[src/rtl/conv_pkg.sv]
// Shared types and geometry helpers for the conv-layer sliding-window generator.
package conv_pkg;

  typedef enum logic [1:0] {IDLE, FILL, RUN, DONE} state_e;

  function automatic int clog2(input int v);
    int r;
    r = 0;
    while ((1 << r) < v) r = r + 1;
    return r;
  endfunction

  function automatic int out_w(input int img_w, input int k, input int stride);
    return (img_w - k) / stride + 1;
  endfunction

  function automatic int out_h(input int img_h, input int k, input int stride);
    return (img_h - k) / stride + 1;
  endfunction

endpackage

[src/rtl/conv_line_buf.sv]
// Chained (K-1)-row line buffer: row 0 holds the previous image row, row j the row j+1 above current.
// Reads are registered and prefetched one column ahead so the column is ready when its pixel arrives.
module conv_line_buf #(
  parameter int DATA_W = 8,
  parameter int IMG_W  = 32,
  parameter int ROWS   = 6,
  parameter int AW     = 5
) (
  input  logic                   clk_i,
  input  logic                   en_i,
  input  logic [AW-1:0]          wr_col_i,
  input  logic [AW-1:0]          rd_col_i,
  input  logic [DATA_W-1:0]      din_i,
  output logic [ROWS*DATA_W-1:0] col_o
);

  genvar gi;
  generate
    for (gi = 0; gi < ROWS; gi++) begin : g_row
      logic [DATA_W-1:0] mem_q [IMG_W];
      logic [DATA_W-1:0] rd_q;
      logic [DATA_W-1:0] wr_data;

      // Each row is refilled with what the row below held at this column (read-before-write).
      if (gi == 0) begin : g_head
        assign wr_data = din_i;
      end else begin : g_link
        assign wr_data = col_o[(gi-1)*DATA_W +: DATA_W];
      end

      always_ff @(posedge clk_i) begin
        if (en_i) begin
          mem_q[wr_col_i] <= wr_data;
          rd_q            <= mem_q[rd_col_i];
        end
      end

      assign col_o[gi*DATA_W +: DATA_W] = rd_q;
    end
  endgenerate

endmodule

[src/rtl/conv_window_gen.sv]
// Sliding KxK window generator: raster pixel stream in, strided flattened windows out with
// valid/ready backpressure, frame markers and filter-pass tagging.
module conv_window_gen
  import conv_pkg::*;
#(
  parameter int DATA_W = 8,
  parameter int IMG_W  = 32,
  parameter int IMG_H  = 32,
  parameter int K      = 7,
  parameter int STRIDE = 1,
  parameter int N_FILT = 5,
  localparam int FW    = (N_FILT > 1) ? clog2(N_FILT) : 1
) (
  input  logic                  clk_i,
  input  logic                  rst_i,
  input  logic [DATA_W-1:0]     pix_i,
  input  logic                  pix_valid_i,
  output logic                  pix_ready_o,
  input  logic                  pix_sof_i,
  output logic [K*K*DATA_W-1:0] win_data_o,
  output logic                  win_valid_o,
  input  logic                  win_ready_i,
  output logic                  win_sof_o,
  output logic                  win_sol_o,
  output logic                  win_eof_o,
  output logic [FW-1:0]         filt_idx_o,
  output logic                  pass_last_o,
  output logic                  err_o
);

  localparam int CW       = clog2(IMG_W);
  localparam int RW       = clog2(IMG_H);
  localparam int WIN_W    = K * K * DATA_W;
  localparam int LAST_COL = K - 1 + (out_w(IMG_W, K, STRIDE) - 1) * STRIDE;
  localparam int LAST_ROW = K - 1 + (out_h(IMG_H, K, STRIDE) - 1) * STRIDE;

  state_e            state_q, state_d;
  logic [CW-1:0]     col_q, col_d;
  logic [RW-1:0]     row_q, row_d;
  logic [FW-1:0]     filt_q, filt_d;
  logic              seen_sof_q, pass_last_q, err_q;
  logic              win_valid_q, win_sof_q, win_sol_q, win_eof_q;
  logic [WIN_W-1:0]  win_q, win_d;

  logic              accept, take, drop, emit;
  logic [CW-1:0]     pix_col, nxt_col;
  logic [RW-1:0]     pix_row;
  logic              col_last, row_last;
  logic [(K-1)*DATA_W-1:0] lb_col;
  logic [K*DATA_W-1:0]     col_vec;

  assign pix_ready_o = !win_valid_q || win_ready_i;
  assign accept      = pix_valid_i && pix_ready_o;
  assign take        = accept && (pix_sof_i || state_q == FILL || state_q == RUN);
  assign drop        = accept && !pix_sof_i && (state_q == IDLE || state_q == DONE);

  // An accepted sof always re-anchors the pixel at (0,0), even mid-frame.
  assign pix_col  = pix_sof_i ? '0 : col_q;
  assign pix_row  = pix_sof_i ? '0 : row_q;
  assign col_last = (pix_col == CW'(IMG_W - 1));
  assign row_last = (pix_row == RW'(IMG_H - 1));
  assign nxt_col  = col_last ? '0 : pix_col + CW'(1);

  assign emit = take && !pix_sof_i && state_q == RUN
             && (col_q >= CW'(K - 1)) && (row_q >= RW'(K - 1))
             && (((col_q - CW'(K - 1)) % CW'(STRIDE)) == '0)
             && (((row_q - RW'(K - 1)) % RW'(STRIDE)) == '0);

  always_comb begin
    state_d = state_q;
    col_d   = col_q;
    row_d   = row_q;
    if (take) begin
      col_d = nxt_col;
      row_d = col_last ? pix_row + RW'(1) : pix_row;
      if (col_last && row_last) begin
        state_d = DONE;
        col_d   = '0;
        row_d   = '0;
      end else if (col_last && pix_row == RW'(K - 2)) begin
        state_d = RUN;
      end else if (pix_sof_i) begin
        state_d = FILL;
      end
    end
  end

  always_ff @(posedge clk_i) begin
    if (rst_i) begin
      state_q <= IDLE;
      col_q   <= '0;
      row_q   <= '0;
    end else begin
      state_q <= state_d;
      col_q   <= col_d;
      row_q   <= row_d;
    end
  end

  conv_line_buf #(
    .DATA_W (DATA_W),
    .IMG_W  (IMG_W),
    .ROWS   (K - 1),
    .AW     (CW)
  ) u_line_buf (
    .clk_i    (clk_i),
    .en_i     (take),
    .wr_col_i (pix_col),
    .rd_col_i (nxt_col),
    .din_i    (pix_i),
    .col_o    (lb_col)
  );

  // Window row r: oldest columns at low addresses, the newly arrived column enters at the right.
  genvar gi, gj;
  generate
    for (gi = 0; gi < K; gi++) begin : g_wrow
      if (gi == K - 1) begin : g_cur
        assign col_vec[gi*DATA_W +: DATA_W] = pix_i;
      end else begin : g_buf
        assign col_vec[gi*DATA_W +: DATA_W] = lb_col[(K-2-gi)*DATA_W +: DATA_W];
      end
      for (gj = 0; gj < K; gj++) begin : g_wcol
        if (gj < K - 1) begin : g_shift
          assign win_d[(gi*K+gj)*DATA_W +: DATA_W] = win_q[(gi*K+gj+1)*DATA_W +: DATA_W];
        end else begin : g_load
          assign win_d[(gi*K+gj)*DATA_W +: DATA_W] = col_vec[gi*DATA_W +: DATA_W];
        end
      end
    end
  endgenerate

  // The shift register doubles as the output data register: no pixel enters while a window is held.
  always_ff @(posedge clk_i) begin
    if (take) win_q <= win_d;
  end

  always_ff @(posedge clk_i) begin
    if (rst_i) begin
      win_valid_q <= 1'b0;
      win_sof_q   <= 1'b0;
      win_sol_q   <= 1'b0;
      win_eof_q   <= 1'b0;
    end else if (emit) begin
      win_valid_q <= 1'b1;
      win_sof_q   <= (col_q == CW'(K - 1)) && (row_q == RW'(K - 1));
      win_sol_q   <= (col_q == CW'(K - 1));
      win_eof_q   <= (col_q == CW'(LAST_COL)) && (row_q == RW'(LAST_ROW));
    end else if (win_ready_i) begin
      win_valid_q <= 1'b0;
      win_sof_q   <= 1'b0;
      win_sol_q   <= 1'b0;
      win_eof_q   <= 1'b0;
    end
  end

  assign filt_d = !seen_sof_q ? filt_q :
                  (filt_q == FW'(N_FILT - 1)) ? '0 : filt_q + FW'(1);

  always_ff @(posedge clk_i) begin
    if (rst_i) begin
      filt_q      <= '0;
      seen_sof_q  <= 1'b0;
      pass_last_q <= 1'b0;
      err_q       <= 1'b0;
    end else if (accept && pix_sof_i) begin
      filt_q      <= filt_d;
      seen_sof_q  <= 1'b1;
      pass_last_q <= (filt_d == FW'(N_FILT - 1));
      err_q       <= 1'b0;
    end else if (drop) begin
      err_q       <= 1'b1;
    end
  end

  assign win_data_o  = win_q;
  assign win_valid_o = win_valid_q;
  assign win_sof_o   = win_sof_q;
  assign win_sol_o   = win_sol_q;
  assign win_eof_o   = win_eof_q;
  assign filt_idx_o  = filt_q;
  assign pass_last_o = pass_last_q;
  assign err_o       = err_q;

endmodule
[config.mk]
export PLATFORM = asap7
export DESIGN_NAME = conv_window_gen
export DESIGN_NICKNAME = d
export VERILOG_FILES = /design/src/rtl/conv_pkg.sv /design/src/rtl/conv_line_buf.sv /design/src/rtl/conv_window_gen.sv
export SDC_FILE = /design/constraint.sdc
export NUM_CORES = 2
export LEC_CHECK = 0
export BUFFER_PORTS_ARGS = -buffer_cell BUFx4_ASAP7_75t_R
export CORE_MARGIN = 2
export CORE_UTILIZATION = 50
export CORNER = TC
export CTS_BUF_LIST = BUFx4_ASAP7_75t_R
export CTS_CLUSTER_DIAMETER = 20
export DETAILED_ROUTE_END_ITERATION = 10
export MAX_ROUTING_LAYER = M5
export PLACE_DENSITY = 0.71
export SYNTH_ARGS = -nofsm -noshare
export SYNTH_HDL_FRONTEND = slang
export SYNTH_HIERARCHICAL = 1
export SYNTH_MINIMUM_KEEP_SIZE = 0
export SYNTH_SLANG_ARGS = --single-unit
[constraint.sdc]
# times in ps, capacitances in fF
create_clock -name clk_i -period 570 [get_ports clk_i]
set_input_delay 28.5 -clock clk_i [delete_from_list [all_inputs] [get_ports clk_i]]
set_output_delay 28.5 -clock clk_i [all_outputs]
set_load 5 [all_outputs]
==> results.ini <==
[worst_setup_path]
crit_family=simple AND/OR/NAND/NOR gates
critPathSlowestCell=DFFHQNx1
crit_top_cell=BUFx24
critical_path.startpoint_type=flip-flop
endpoint_kind=flip-flop
worstPathBufferInverterCount=3
cp_data_arrival_time_ps=671
critical_path.cell_chain=OR2x4 > BUFx10 > BUFx24 > BUFx24 > NAND2x1 > AO33x2 > OR4x1 > AND5x1 > AO21x1
worst-path-max-fanout=83
worstPathRequired_ps=705
category_of_the_most_critical_setup_path=flip-flop to flip-flop
timing.critical_path.slowest_cell_delay_ps=76

[detailed_routing]
totalWireLength_mm=32.5
wl_per_cell_um=3.00
via_per_inst=8.31
detailedRoute.firstIterationViolations=2174
route.detailed.drc=0
postRouteAntennaNets=0
vias=89900
firstDrtPassIters=5

[die]
std_cell_rows=186
area_of_the_core_mm2=0.00253
dieArea_mm2=0.00297
initial_core_util_pct=50.3
die_w_um=54.5
ios=415
floorplan.die.height_um=54.5

[yosys]
post-synth-top-area-cell=DFFHQNx1
synth_warnings=33
yosys_register_bits=1998
post_synth_most_frequent_cells=NAND2x1, DFFHQNx1, OA21x2
synth_top_flop_cell=DFFHQNx1
synth_nets=9927
ys_types=37
syn_area_cell_um2=0.129
share_of_the_synthesized_area_in_the_top_cell_type_pct=45.7
synth_most_common_cell=NAND2x1
asyncSetResetFlopFracSynth_pct=0
synth_cells=9914
ranking_of_synthesized_cells_by_area=DFFHQNx1, NAND2x1, OA21x2
synth_sequential_area_ratio_pct=45.7
post_synth_instance_area_mm2=0.00127

[clock_network]
cts-htree-levels=5
tritoncts_clock_tree=done
number_of_gates_resized_after_cts=0
clk_pin_slew_ps=19
worst_skew_pair.late_latency_ps=154
cts-root-to-sink-buffers=4
cts-root-buf=BUFx4
cts.sinks=1998
cts_setup_buffers=0
num_cts_buffers=344

[placed_design]
place.detailed.hpwl_mm=19.4
quantity_of_i_o_buffers_inserted_on_ports=414
routabilityCongestion=0.632

[global_route]
global_route_congestion_overflow_total=0
first_global_vias=77600
grt_pass1_wl_mm=47.2
grt_start_max_net_pins=178
grt_util_all_layers_pct=16.3

[power]
power-per-cell-area_mw_per_mm2=8320
power_leakage_nw=1320
peakVddDrop_uv=2530
finalPower_mw=11.2

[job]
max-cap-violations=0

[timing]
rsz0062_at_grt=false
timing.final.crit_share_pct=94.0
skew_ps=13.4
finalMaxSlewViolations=95
final-setup-viol-count=0
min_period_ps=536
measured_slew_at_the_worst_slew_check_pin_ps=366
tns_ps=0
fmax_ghz=1.87
maxSlewHeadroom_pct=-14.3
finalHoldViolCount=0

[final_layout]
fraction_of_final_layout_cells_sized_beyond_drive_strength_1_pct=35.3
final_net_count=10100
fillerInstances=12400
diodes=0
sequential_area_um2=583
syn2layout_area_growth_pct=5.88
multi_input_area_um2=582

[hold_path]
holdCritPathClass=input pin to flip-flop

[run_status]
failed_checks=max-slew violations
outcome=complete, but fails checks

==> path summary, 6_finish.rpt <==
kind	from	to	slack, ps	cells past startpoint
worst max-delay path	col_q[0]	u_line_buf/g_row[2].rd_q[1]	34	9
worst min register to register	win_data_o[99]	win_data_o[91]	55	2
worst min-delay path	pix_sof_i	col_q[3]	26	6
worst max register to register	col_q[0]	u_line_buf/g_row[2].rd_q[1]	34	9
==> sequential cells by signal (all words and copies together), names as in the netlist, 2 cells and up <==
register	count
row_q	5
u_line_buf/g_row.mem_q	1536
state_q	2
u_line_buf/g_row.rd_q	48
col_q	5
win_data_o	392
filt_idx_o	3
==> cells in the final DEF, fill, tap and decap left out, drive strengths merged <==
master	count
AOI21	4
AO22	2
DFFHQN	1998
AND3	93
AND4	3
OR5	7
AO33	145
AO32	3
OAI21	9
AND2	123
OA21	1632
NAND2	2319
AOI211	1
OA211	445
OA31	2
AO21	638
BUF	1193
OR3	171
OR2	19
NOR2	202
AND5	47
XOR2	3
OR4	197
INV	1001
==> through the flow <==
stage	instance area [µm²]	instances	util [%]	hold slack [ps]	worst slack, ps
2_1_floorplan	1270	9914	-	41.7	116
3_3_place_gp	1290	10200	51.0	62.9	88.3
3_5_place_dp	1290	10200	51.0	63.1	85.8
4_1_cts	1350	10800	53.2	0.373	74.3
5_1_grt	1350	10800	53.3	4.65	38.8
6_report	1350	10800	53.3	25.7	34.2
==> worst reg2reg max path, delay by kind of cell, from the launching register on <==
kind	cells	stage delay (ps)
simple gates	4	192
buf+inv	3	198
compound gates	2	55
flops	1	76
==> layer usage <==
layer  GRT usage (%)  up-vias  wire length, µm
M2              31.6    50000            12700
M4              2.74      648             3950
M1                 -    33000                -
M3              25.0     6285            15200
M7                 -        -                0
M6                 -        0                0
M5              1.69        0              597
==> kinds of logic (layout without fill, tap and decap cells) <==
| kind of cell | after synthesis | in the layout | share of synthesized area, % |
|---|---|---|---|
| buffers and inverters | 1851 | 2194 | 8.66 |
| AND/OR/NAND/NOR | 3181 | 3181 | 22.2 |
| flip-flops | 1998 | 1998 | 45.7 |
| XOR/XNOR | 3 | 3 | 0.0377 |
| AO/OA/AOI/OAI | 2881 | 2881 | 23.4 |
==> area by class of cell <==
class,count,share of cell area (%)
clock buffer,477,3.61
clock inverter,47,0.216
inverter,954,3.12
multi-input combinational,6065,43.1
sequential,1998,43.2
tap,560,1.21
timing repair buffer,716,5.58
==> report_power, final <==
part / switching, mW / internal, mW / total, mW
combinational: 1.49 / 1.29 / 2.79
sequential: 0.324 / 5.14 / 5.46
clock: 1.48 / 1.50 / 2.98
total: 3.30 / 7.93 / 11.2
==> timing repair <==
item / CTS / global route
hold buffers: 71 / 0
setup endpoints to repair: 0 / 0
endpoints found under the hold margin: 321 / 0
Note: power is estimated with default switching activity, not from simulation.
